**config.mk**
```make
export PLATFORM = ihp-sg13g2
export DESIGN_NAME = pcm_peak_follower
export DESIGN_NICKNAME = d
export VERILOG_FILES = /design/src/rtl/level_meter_pkg.sv /design/src/rtl/pcm_abs_saturate.sv /design/src/rtl/pcm_peak_follower.sv
export SDC_FILE = /design/constraint.sdc
export NUM_CORES = 1
export LEC_CHECK = 0
export ABC_AREA = 1
export BUFFER_PORTS_ARGS = -buffer_cell sg13g2_buf_2
export CAP_MARGIN = 40
export CORE_MARGIN = 20
export CORE_UTILIZATION = 50
export DETAILED_ROUTE_END_ITERATION = 12
export GPL_TIMING_DRIVEN = 0
export PLACE_DENSITY = 0.74
export SLEW_MARGIN = 5
export SYNTH_ARGS = -nofsm -noshare
export SYNTH_HDL_FRONTEND = slang
export SYNTH_SLANG_ARGS = --single-unit
export TNS_END_PERCENT = 30
```
**constraint.sdc**
```tcl
create_clock -name clk -period 2.1 [get_ports clk]
set_clock_uncertainty 0.1 [all_clocks]
set_input_delay 0.525 -clock clk [delete_from_list [all_inputs] [get_ports clk]]
set_output_delay 0.525 -clock clk [all_outputs]
set_load 0.05 [all_outputs]
```
**src/rtl/level_meter_pkg.sv**
```systemverilog
// Shared types for the level-meter path: PCM sample, 15-bit level, follower FSM states.
// Pure declarations; no timing or backpressure of its own.
package level_meter_pkg;
   localparam int PCM_W   = 16;
   localparam int LEVEL_W = 15;

   typedef logic signed [PCM_W-1:0] pcm_t;
   typedef logic [LEVEL_W-1:0]      level_t;

   localparam level_t LEVEL_MAX = 15'd32767;

   typedef enum logic [1:0] {
      S_IDLE   = 2'd0,
      S_UPDATE = 2'd1,
      S_EMIT   = 2'd2
   } state_t;
endpackage

```
**src/rtl/pcm_abs_saturate.sv**
```systemverilog
// Rectifies a signed PCM sample to a 15-bit magnitude, clamping -32768 to 32767.
// Combinational, zero latency, no flow control.
module pcm_abs_saturate
   import level_meter_pkg::*;
(
   input  pcm_t   i_pcm,
   output level_t o_mag
);

   logic [PCM_W-1:0] w_neg;
   logic             w_is_min;

   assign w_neg    = PCM_W'(~i_pcm) + PCM_W'(1);
   assign w_is_min = i_pcm[PCM_W-1] && (i_pcm[PCM_W-2:0] == '0);

   always_comb begin
      o_mag = i_pcm[LEVEL_W-1:0];
      if (w_is_min) begin
         o_mag = LEVEL_MAX;
      end else if (i_pcm[PCM_W-1]) begin
         o_mag = w_neg[LEVEL_W-1:0];
      end
   end

endmodule

```
**src/rtl/pcm_peak_follower.sv**
```systemverilog
// Peak envelope follower (hold + exponential decay), one level per EMIT_EVERY samples; latest output wins, input never stalls on output.
// Sample every 2 cycles (3 on emit); level valid 2 cycles after acceptance. Hold counter only with PCM_PEAK_FOLLOWER_HOLD_EN.
module pcm_peak_follower
   import level_meter_pkg::*;
#(
   parameter int HOLD_SAMPLES = 1024,
   parameter int DECAY_SHIFT  = 5,
   parameter int EMIT_EVERY   = 16
)(
   input  logic        clk,
   input  logic        reset_n,
   input  logic        i_valid,
   output logic        i_ready,
   input  logic [15:0] i_pcm,
   output logic        o_valid,
   input  logic        o_ready,
   output logic [14:0] o_level
);

   localparam int EMIT_W = (EMIT_EVERY > 1) ? $clog2(EMIT_EVERY) : 1;

   state_t            r_state;
   state_t            w_state_nxt;
   level_t            r_mag;
   level_t            r_peak;
   level_t            r_o_level;
   logic              r_o_valid;
   logic [EMIT_W-1:0] r_emit_cnt;

   level_t            w_mag;
   level_t            w_step;
   level_t            w_peak_dec;
   logic              w_new_peak;
   logic              w_emit_due;
   logic              w_hold_zero;

   pcm_abs_saturate u_abs (
      .i_pcm (pcm_t'(i_pcm)),
      .o_mag (w_mag)
   );

   assign w_new_peak = (r_mag >= r_peak);
   assign w_emit_due = (r_emit_cnt == EMIT_W'(EMIT_EVERY - 1));
   assign w_step     = ((r_peak >> DECAY_SHIFT) == '0) ? level_t'(1) : (r_peak >> DECAY_SHIFT);
   // step never exceeds a nonzero peak, so the subtraction cannot wrap
   assign w_peak_dec = r_peak - w_step;

`ifdef PCM_PEAK_FOLLOWER_HOLD_EN
   localparam int HOLD_W = (HOLD_SAMPLES > 0) ? $clog2(HOLD_SAMPLES + 1) : 1;
   logic [HOLD_W-1:0] r_hold_cnt;

   assign w_hold_zero = (r_hold_cnt == '0);

   always_ff @(posedge clk or negedge reset_n) begin
      if (!reset_n) begin
         r_hold_cnt <= '0;
      end else if (r_state == S_UPDATE) begin
         if (w_new_peak) begin
            r_hold_cnt <= HOLD_W'(HOLD_SAMPLES);
         end else if (!w_hold_zero) begin
            r_hold_cnt <= r_hold_cnt - HOLD_W'(1);
         end
      end
   end
`else
   assign w_hold_zero = 1'b1;
`endif

   always_ff @(posedge clk or negedge reset_n) begin
      if (!reset_n) begin
         r_state <= S_IDLE;
      end else begin
         r_state <= w_state_nxt;
      end
   end

   always_comb begin
      w_state_nxt = r_state;
      i_ready     = 1'b0;
      case (r_state)
         S_IDLE: begin
            i_ready = 1'b1;
            if (i_valid) begin
               w_state_nxt = S_UPDATE;
            end
         end
         S_UPDATE: w_state_nxt = w_emit_due ? S_EMIT : S_IDLE;
         S_EMIT:   w_state_nxt = S_IDLE;
         default:  w_state_nxt = S_IDLE;
      endcase
   end

   always_ff @(posedge clk or negedge reset_n) begin
      if (!reset_n) begin
         r_mag      <= '0;
         r_peak     <= '0;
         r_emit_cnt <= '0;
         r_o_level  <= '0;
         r_o_valid  <= 1'b0;
      end else begin
         if ((r_state == S_IDLE) && i_valid) begin
            r_mag <= w_mag;
         end

         if (r_state == S_UPDATE) begin
            if (w_new_peak) begin
               r_peak <= r_mag;
            end else if (w_hold_zero && (r_peak != '0)) begin
               r_peak <= w_peak_dec;
            end
            if (!w_emit_due) begin
               r_emit_cnt <= r_emit_cnt + EMIT_W'(1);
            end
         end

         // a fresh emit overrides a same-cycle downstream accept
         if (r_state == S_EMIT) begin
            r_emit_cnt <= '0;
            r_o_level  <= r_peak;
            r_o_valid  <= 1'b1;
         end else if (r_o_valid && o_ready) begin
            r_o_valid  <= 1'b0;
         end
      end
   end

   assign o_valid = r_o_valid;
   assign o_level = r_o_level;

endmodule
```
=== Word level (Yosys, flattened, before mapping) ===
Cells that the tools add are included.

* Bits in registers: 52
* Input port bits: 20
* Output and inout bits: 17
* Word-level logic and storage cells: 42

* Add/subtract/negate cells: 3
* $lt $le $gt $ge: 1
* Eq/ne operators: 5
* Muxes and demuxes: 14
* Bitwise operators: 1
* Reduce and logical (&&, ||, !) cells: 12

{| class="wikitable"
|+ Operator list
! operator !! number
|-
| $mux W15 || 4
|-
| $logic_not A15 Y1 || 2
|-
| $add A15 B2 Y15 const B || 1
|-
| $ge A15 B15 Y1 || 1
|-
| $not A15 Y15 || 1
|-
| $reduce_bool A15 Y1 || 1
|-
| $sub A15 B10 Y15 || 1
|-
| $mux W4 || 3
|-
| $mux W10 || 1
|-
| $reduce_bool A2 Y1 || 3
|-
| $add A4 B1 Y4 const B || 1
|-
| $eq A4 B4 Y1 const B || 1
|-
| $mux W2 || 2
|-
| $pmux W2 S2 || 1
|-
| $reduce_and A2 Y1 || 2
|-
| $logic_and A1 B1 Y1 || 3
|-
| $mux W1 || 3
|-
| $eq A2 B1 Y1 const B || 1
|-
| $eq A2 B2 Y1 const B || 1
|-
| $logic_not A2 Y1 || 1
|-
| $ne A2 B1 Y1 const B || 1
|-
| $ne A2 B2 Y1 const B || 1
|}

=== Longest topological paths before layout ===
Gate-level depths: netlist of the first run.

* Depth after elaboration: 5
* Depth in mapped cells: 21
* Gate-level depth less buffers: 21

=== Hierarchy ===
A second synthesis of the first run with hierarchy kept.

* Cell total of the unflattened synthesis: 426
* Area total of the unflattened synthesis: 5805.7 µm²

{| class="wikitable"
|+ By module, submodules not included
! module !! times used !! cells an instance !! area an instance (µm²) !! seq. area each (µm²)
|-
| pcm_peak_follower || 1 || 359 || 5192.4 || 2547.4
|-
| pcm_abs_saturate || 1 || 67 || 613.3 || 0.0
|}

=== Least setup slack after synthesis of the first run ===
OpenSTA, ideal clock, no wires.

* Path kind: input -> register
* Start: in i_pcm[1]
* End: reg r_mag[3]
* Library setup time: 129 ps
* Data arrival time: 1621 ps
* Required time: 1871 ps
* Setup slack: 250 ps
* Stages: 13
* Path buffers: 1
* Cells stage by stage: inv_4 > nand3_1 > nand2b_2 > nor4_2 > nand3b_1 > nor2_2 > inv_2 > nor3_2 > nand2b_2 > nor4_2 > nor2_2 > buf_8 > a22oi_1

* Word-level cells in the longest chain between the ends: 4
* Elaborated cells between the ends (all ways): 6
* Classes of those cells: add/sub: 1; mux: 2; bitwise: 1; reduce/logical: 2

{| class="wikitable"
|+ RTL lines
! element !! RTL line !! RTL
|-
| from (decl) || pcm_peak_follower.sv:14 || <nowiki>input logic [15:0] i_pcm,</nowiki>
|-
| $not A15 Y15 || pcm_abs_saturate.sv:13 || <nowiki>assign w_neg = PCM_W'(~i_pcm) + PCM_W'(1);</nowiki>
|-
| $add A15 B2 Y15 || pcm_abs_saturate.sv:13 ||
|-
| $mux W15 || pcm_abs_saturate.sv:20 || <nowiki>end else if (i_pcm[PCM_W-1]) begin</nowiki>
|-
| $mux W15 * || pcm_abs_saturate.sv:18 || <nowiki>if (w_is_min) begin</nowiki>
|-
| to (signal assigned) || pcm_peak_follower.sv:102 || <nowiki>r_mag <= w_mag;</nowiki>
|-
| to (decl) || pcm_peak_follower.sv:24 || <nowiki>level_t r_mag;</nowiki>
|}

Mark *: on every way between the ends. The rest lies on a longest branch, timed or not.
A chain may end at the register's enable or synchronous reset.

=== Worst setup path after layout of the first run ===
* Start: in i_pcm[1]
* End: reg r_mag[7]

Same word-level chain as after synthesis.

==> results of run 1 <==
## cells in the final DEF, fill, tap and decap left out, types with 9 or more instances in the layout
cell type,synthesis,routed
xnor2_1,18,18
buf_4,0,9
a22oi_1,25,25
o21ai_1,34,34
nand2_2,14,14
inv_1,54,58
nand2_1,94,94
buf_1,8,30
nor2_1,41,41
dfrbpq_1,52,52
buf_2,2,40
a21oi_1,20,20
nand3_1,21,21
## state kept, by name, indices dropped and copies added, names as in the netlist
| signal | cells |
|---|---|
| o_valid | 1 |
| o_level | 15 |
| r_peak | 15 |
| r_emit_cnt | 4 |
| r_state | 2 |
| r_mag | 15 |
## kinds of logic (layout without fill, tap and decap cells)
| kind of cell | after synthesis | count (layout) | share of synthesized area [%] |
|---|---|---|---|
| simple gates | 196 | 196 | 28.5 |
| buf+inv | 72 | 145 | 7.95 |
| xor+xnor | 22 | 22 | 5.57 |
| flops | 52 | 52 | 44.5 |
| compound gates | 80 | 80 | 13.5 |
## worst reg2reg max path: stages, from the launching register on
cell	delay, ns
dfrbpq_1	0.20
inv_1	0.10
nor2_1	0.05
o21ai_1	0.10
nand2_1	0.06
nand2_1	0.04
nand2_1	0.06
nand2_1	0.04
o21ai_1	0.06
o21ai_1	0.11
nand4_1	0.10
nand2_1	0.06
nand2_1	0.06
nand2b_1	0.04
buf_2	0.12
buf_2	0.10
buf_2	0.12
nand2_1	0.06
nand3_1	0.05
o21ai_1	0.07
## final cells by class
cell class,instances,area (um^2),share of cell area (%)
clock buffers,9,131,2.05
inverters,61,356,5.57
multi-input cells,298,2730,42.7
plain buffers,11,99.8,1.56
repair buffers,60,504,7.90
flip-flops and latches,52,2550,39.9
clock inverters,4,21.8,0.341
## metrics by stage
step,std cells,total power (uW)
final,495,4300
after global routing,495,4590
after CTS,492,4310
after detailed placement,479,3920
after global placement,458,3840
after floorplan,422,3440
## where the power goes
group	switching, uW	total, uW	internal (uW)
registers	178	2000	1820
logic	1220	1920	698
clock network	212	376	164
total	1610	4300	2690
## routing by layer
layer / global-route usage [%] / share of wire [%]
Metal4: 0 / 3.3
Metal3: 11.0 / 45
Metal5: 0 / 0.039
Metal2: 16.9 / 52
## path summary, 6_finish.rpt
check,startpoint,to,slack [ns]
worst max-delay path,i_pcm[1],r_mag[7]$_DFFE_PN0P_,0.12
worst min-delay path,o_level[14]$_DFFE_PN0P_,o_level[14]$_DFFE_PN0P_,0.19
worst max register to register,r_peak[1]$_DFFE_PN0P_,r_peak[4]$_DFFE_PN0P_,0.26
worst min register to register,o_level[14]$_DFFE_PN0P_,o_level[14]$_DFFE_PN0P_,0.19
max in group asynchronous,reset_n,r_peak[4]$_DFFE_PN0P_,1.04
min in group asynchronous,reset_n,o_level[7]$_DFFE_PN0P_,0.56
## what timing repair did
item	4_1_cts	5_1_grt
gates resized for setup	0	2
setup buffers	0	3
endpoints found under the setup margin	0	13
==> summary.txt, run 1 <==
Run status
  – Status: finished clean

Critical path
  – Arr. time, crit path: 1.99 ns
  – Critical Path Max Stage Delay: approximately 0.17 ns
  – Crit path kind: in2reg
  – CP Launch Type: input pin
  – Critical Path Fanout Max: 8
  – Crit path max-delay cell type: nor4_2
  – Delay-heaviest family, CP: simple AND/OR/NAND/NOR gates
  – Critical path depth in cells: 15
  – Critical path required time: between 2 and 2.5 ns
  – Crit path buffers/inverters: 5
  – Path depth of the worst reg2reg path: 19
  – CP Cell Sequence: buf_2 -> inv_4 -> nand3_1 -> nand2b_2 -> nor4_2 -> nand3b_1 -> nor2_2 -> inv_2 -> nor3_2 -> nand2b_2 -> nor4_2 -> nor2_2 -> buf_8 -> buf_2 -> a22oi_1
  – Setup crit end kind: register

Clocking
  – CTS Buffer Depth: 2
  – CTS sink count: 52
  – Worst-path clk slew: about 0.050 ns
  – Cts bufs inserted: 9
  – Clk Latency, worst-skew pair: about 0.24 ns
  – CTS tree: built
  – CTS Hold Bufs: 0
  – Root Driver: buf_4
  – Clock H-tree levels: 3

Timing
  – Hold_ws: ~0.19 ns
  – Fmax: a little over 500 MHz
  – Final Hold Fails: 0
  – RSZ-0062 raised after global routing: no
  – Max-fanout violation count: 0
  – Min Tclk post-route: 1.98 ns
  – Final worst slack: approximately 0.12 ns
  – Final period util: between 90 and 100%
  – Max-slew headroom: between 90% and 100%
  – Worst-margin pin slew: roughly 0.23 ns
  – Max-slew violations: 0
  – Final setup violation count: 0
  – Setup TNS: 0 ns

Cells and area
  – Design area: roughly 0.0064 mm^2
  – Finished Core Util: between 50 and 60%
  – Synth-to-layout area growth: 11.5%
  – Fillers: 637
  – Final #Nets: 513
  – Share of cells above drive strength 1: ~17%
  – Diodes inserted: 0

Power and ir drop
  – Static Leak: approximately 0.30 uW
  – VDD IR-drop max: between 6 and 7 mV
  – Power Density: just under 700 mW/mm^2

Die
  – Ports: 37
  – Tapcells: 0
  – Die area: around 0.022 mm^2
  – Core area: 0.0109 mm^2
  – Initial Utilization: between 50 and 60%
  – Die H: ~150 um
  – Die width: 147 um
  – Num rows: 27

Synthesis
  – Post-synth top area cell: dfrbpq_1
  – Syn nets: 442
  – Gate Count Post-Synth: approximately 420
  – Most frequent cell after synthesis: nand2_1
  – Synth Flop Type: dfrbpq_1
  – Post-Syn Area: between 0.005 and 0.006 mm^2
  – Synth unique cells: 29
  – Synth Register Bits: 52
  – Synth top area cells: dfrbpq_1 (44%), nand2_1 (12%), o21ai_1 (5.4%)
  – Top cell type's share of synthesized area: about 44%
  – Syn avg cell area: 13.6 um^2
  – Post-synthesis sequential area ratio: about 44%
  – Synth top cells by count: nand2_1 (94), inv_1 (54), dfrbpq_1 (52)
  – Yosys warns: 1

Global route
  – All-layer global routing usage: 6.79%
  – Initial antenna violation count: 0
  – First-pass GRT wire length: roughly 17 mm
  – Vias in the first global route: about 2.9k
  – Total grt overflow: 0
  – Largest net degree at the start of global routing: 9

Place
  – Setup WS pre-CTS: -0.197 ns
  – Input/output buffers: 36
  – Gpl congestion: between 0.5 and 0.6
  – Placed Area: between 0.006 and 0.007 mm^2
  – Post-DP HPWL: roughly 8.5 mm

Run
  – Max cap viols: 0

Route
  – WL Metal4: approximately 350 um
  – Routed len/inst: roughly 21 um
  – Post-route DRC: 0
  – DRT iter0 DRCs: 160
  – Routed wl Metal3: around 4.7 mm
  – DRT Pass-1 Iters: 4
  – Vias/cell: 5.64
  – Vias: 2794
  – Metal2 wire length: between 5 and 6 mm
  – Final WL: 10.3 mm
  – Antenna Violating Nets Remaining: 0

Hold path
  – Hold Path Stages: 2
  – Class of the worst hold path: reg2reg
Power figures use the tool's default switching activity.
==> inputs of run 2 (changes only) <==
BUFFER_PORTS_ARGS = -buffer_cell sg13g2_buf_4   (was -buffer_cell sg13g2_buf_2)
==> run 2 against run 1 <==
Net effect: combinational power grew 4%; sequential share of layout area shrank 1.3 points; fmax grew 0.29%; utilization grew 2.0 points; hold slack gained 0.0024 ns; via count grew 3.9%; die area is the same; worst setup slack gained 0.0056 ns; flip-flop and latch count is the same; clock-buffer cell count is the same; non-clock buffer count grew 4; critical path type unchanged; largest cell class unchanged.
==> summary.txt, run 2 (same netlist as run 1, synthesis figures left out) <==
Die
  – Tapcells: 0
  – Die H: around 150 um
  – Core area: ~0.011 mm^2
  – Die width: ~150 um
  – Initial Utilization: a little over half
  – Num rows: 27
  – Ports: 37
  – Die area: between 0.02 and 0.025 mm^2

Critical path
  – Setup crit end kind: register
  – Critical path required time: approximately 2.1 ns
  – Critical Path Max Stage Delay: approximately 0.18 ns
  – Arr. time, crit path: 1.99 ns
  – Crit path buffers/inverters: 4
  – CP Cell Sequence: buf_4 -> inv_4 -> nand3_1 -> nand2b_2 -> nor4_2 -> nand3b_1 -> nor2_2 -> inv_2 -> nor3_2 -> nand2b_2 -> nor4_2 -> nor2_2 -> buf_4 -> a22oi_1
  – CP Launch Type: input pin
  – Crit path kind: in2reg
  – Critical Path Fanout Max: 8
  – Crit path max-delay cell type: nor4_2
  – Delay-heaviest family, CP: simple AND/OR/NAND/NOR gates

Cells and area
  – Commonest non-fill, non-tap cells in the layout: nand2_1 (94), inv_1 (57), dfrbpq_1 (52)
  – Diodes inserted: 0
  – Commonest non-fill, non-tap cell in the layout: nand2_1
  – Share of cells above drive strength 1: roughly 17%
  – Final #Nets: 517
  – Synth-to-layout area growth: 15.3%

Global route
  – Initial antenna violation count: 0
  – All-layer global routing usage: between 7 and 8%
  – Vias in the first global route: between 2k and 3k
  – Largest net degree at the start of global routing: 9
  – First-pass GRT wire length: roughly 18 mm
  – Total grt overflow: 0

Clocking
  – Cts bufs inserted: 9
  – CTS sink count: 52
  – CTS Hold Bufs: 0
  – CTS tree: built
  – CTS Buffer Depth: 2
  – Worst-path clk slew: about 0.050 ns
  – Clock H-tree levels: 3
  – Root Driver: buf_4
  – Clk Latency, worst-skew pair: between 0.2 and 0.25 ns

Power and ir drop
  – Static Leak: roughly 0.3 uW
  – Total power: roughly 4400 uW
  – Power Density: between 600 and 700 mW/mm^2
  – VDD IR-drop max: 18.1 mV

Route
  – DRT iter0 DRCs: between 150 and 200
  – Final WL: roughly 11 mm
  – Post-route DRC: 0
  – DRT Pass-1 Iters: 4
  – Vias/cell: 5.82
  – Vias: about 2.9k
  – Routed len/inst: between 20 and 25 um
  – Antenna Violating Nets Remaining: 0

Timing
  – Max-slew headroom: approximately 90%
  – Min Tclk post-route: approximately 2.0 ns
  – Fmax: roughly 510 MHz
  – Final setup violation count: 0
  – Final Hold Fails: 0
  – Final period util: between 90% and 100%
  – Hold_ws: a little under 0.2 ns
  – Max-slew violations: 0
  – Max-fanout violation count: 0
  – Worst-margin pin slew: 0.241 ns

Run status
  – Status: finished clean

Hold path
  – Class of the worst hold path: reg2reg

Place
  – Input/output buffers: 36
  – Gpl congestion: 0.513
  – Post-DP HPWL: roughly 8.6 mm

Run
  – Max cap viols: 0
run 2: final timing paths:
check	from	end	slack, ns	cells after the start
hold / removal	o_level[12]$_DFFE_PN0P_	o_level[12]$_DFFE_PN0P_	0.19	2
hold reg to reg	o_level[12]$_DFFE_PN0P_	o_level[12]$_DFFE_PN0P_	0.19	2
setup reg to reg	r_peak[11]$_DFFE_PN0P_	r_peak[14]$_DFFE_PN0P_	0.26	19
min in group asynchronous	reset_n	o_level[6]$_DFFE_PN0P_	0.68	3
max in group asynchronous	reset_n	r_mag[9]$_DFFE_PN0P_	1.07	3
setup / recovery	i_pcm[0]	r_mag[11]$_DFFE_PN0P_	0.12	14
run 2: final cells by class:
cell class	instances	area, um^2
timing repair buffer	65	744
inverter	61	357
clock inverter	4	21.8
clock buffer	9	131
multi-input combinational	298	2730
sequential	52	2550
buffer	10	76.2
fill	641	4270
run 2: stage by stage:
stage	setup slack (ns)	area [um^2]	utilization, %	setup TNS, ns	std cells
floorplan	0.250	5730	-	0	422
global placement	0.0355	6250	57.5	0	458
detailed placement	-0.172	6410	59.0	-1.35	480
CTS	0.0718	6560	60.4	0	493
global route	-0.0139	6600	60.7	-0.0174	499
finish	0.124	6600	60.7	0	499
run 2: worst reg2reg max path: cells and delay by family, from the launching register on:
kind | cells | stage delay [ns]
flip-flops | 1 | 0.26
AO/OA/AOI/OAI | 1 | 0.06
AND/OR/NAND/NOR | 18 | 1.31
run 2: layer usage:
metal / up-vias / wire length (um) / track usage [%] / part of all wire, %
Metal4: 4 / 305 / 0.0642 / 2.9
Metal5: - / 17 / 0 / 0.16
Metal1: 1551 / - / - / -
Metal2: 1293 / 5380 / 17.5 / 51
Metal3: 56 / 4860 / 11.5 / 46
run 2: what timing repair did:
| action | 4_1_cts | 5_1_grt |
|---|---|---|
| resized for setup | 0 | 5 |
| setup buffers | 0 | 7 |
| endpoints found under the setup margin | 0 | 16 |
run 2: power by group:
group	switching (uW)	internal, uW
clock network	209	164
registers	187	1820
logic	1230	763
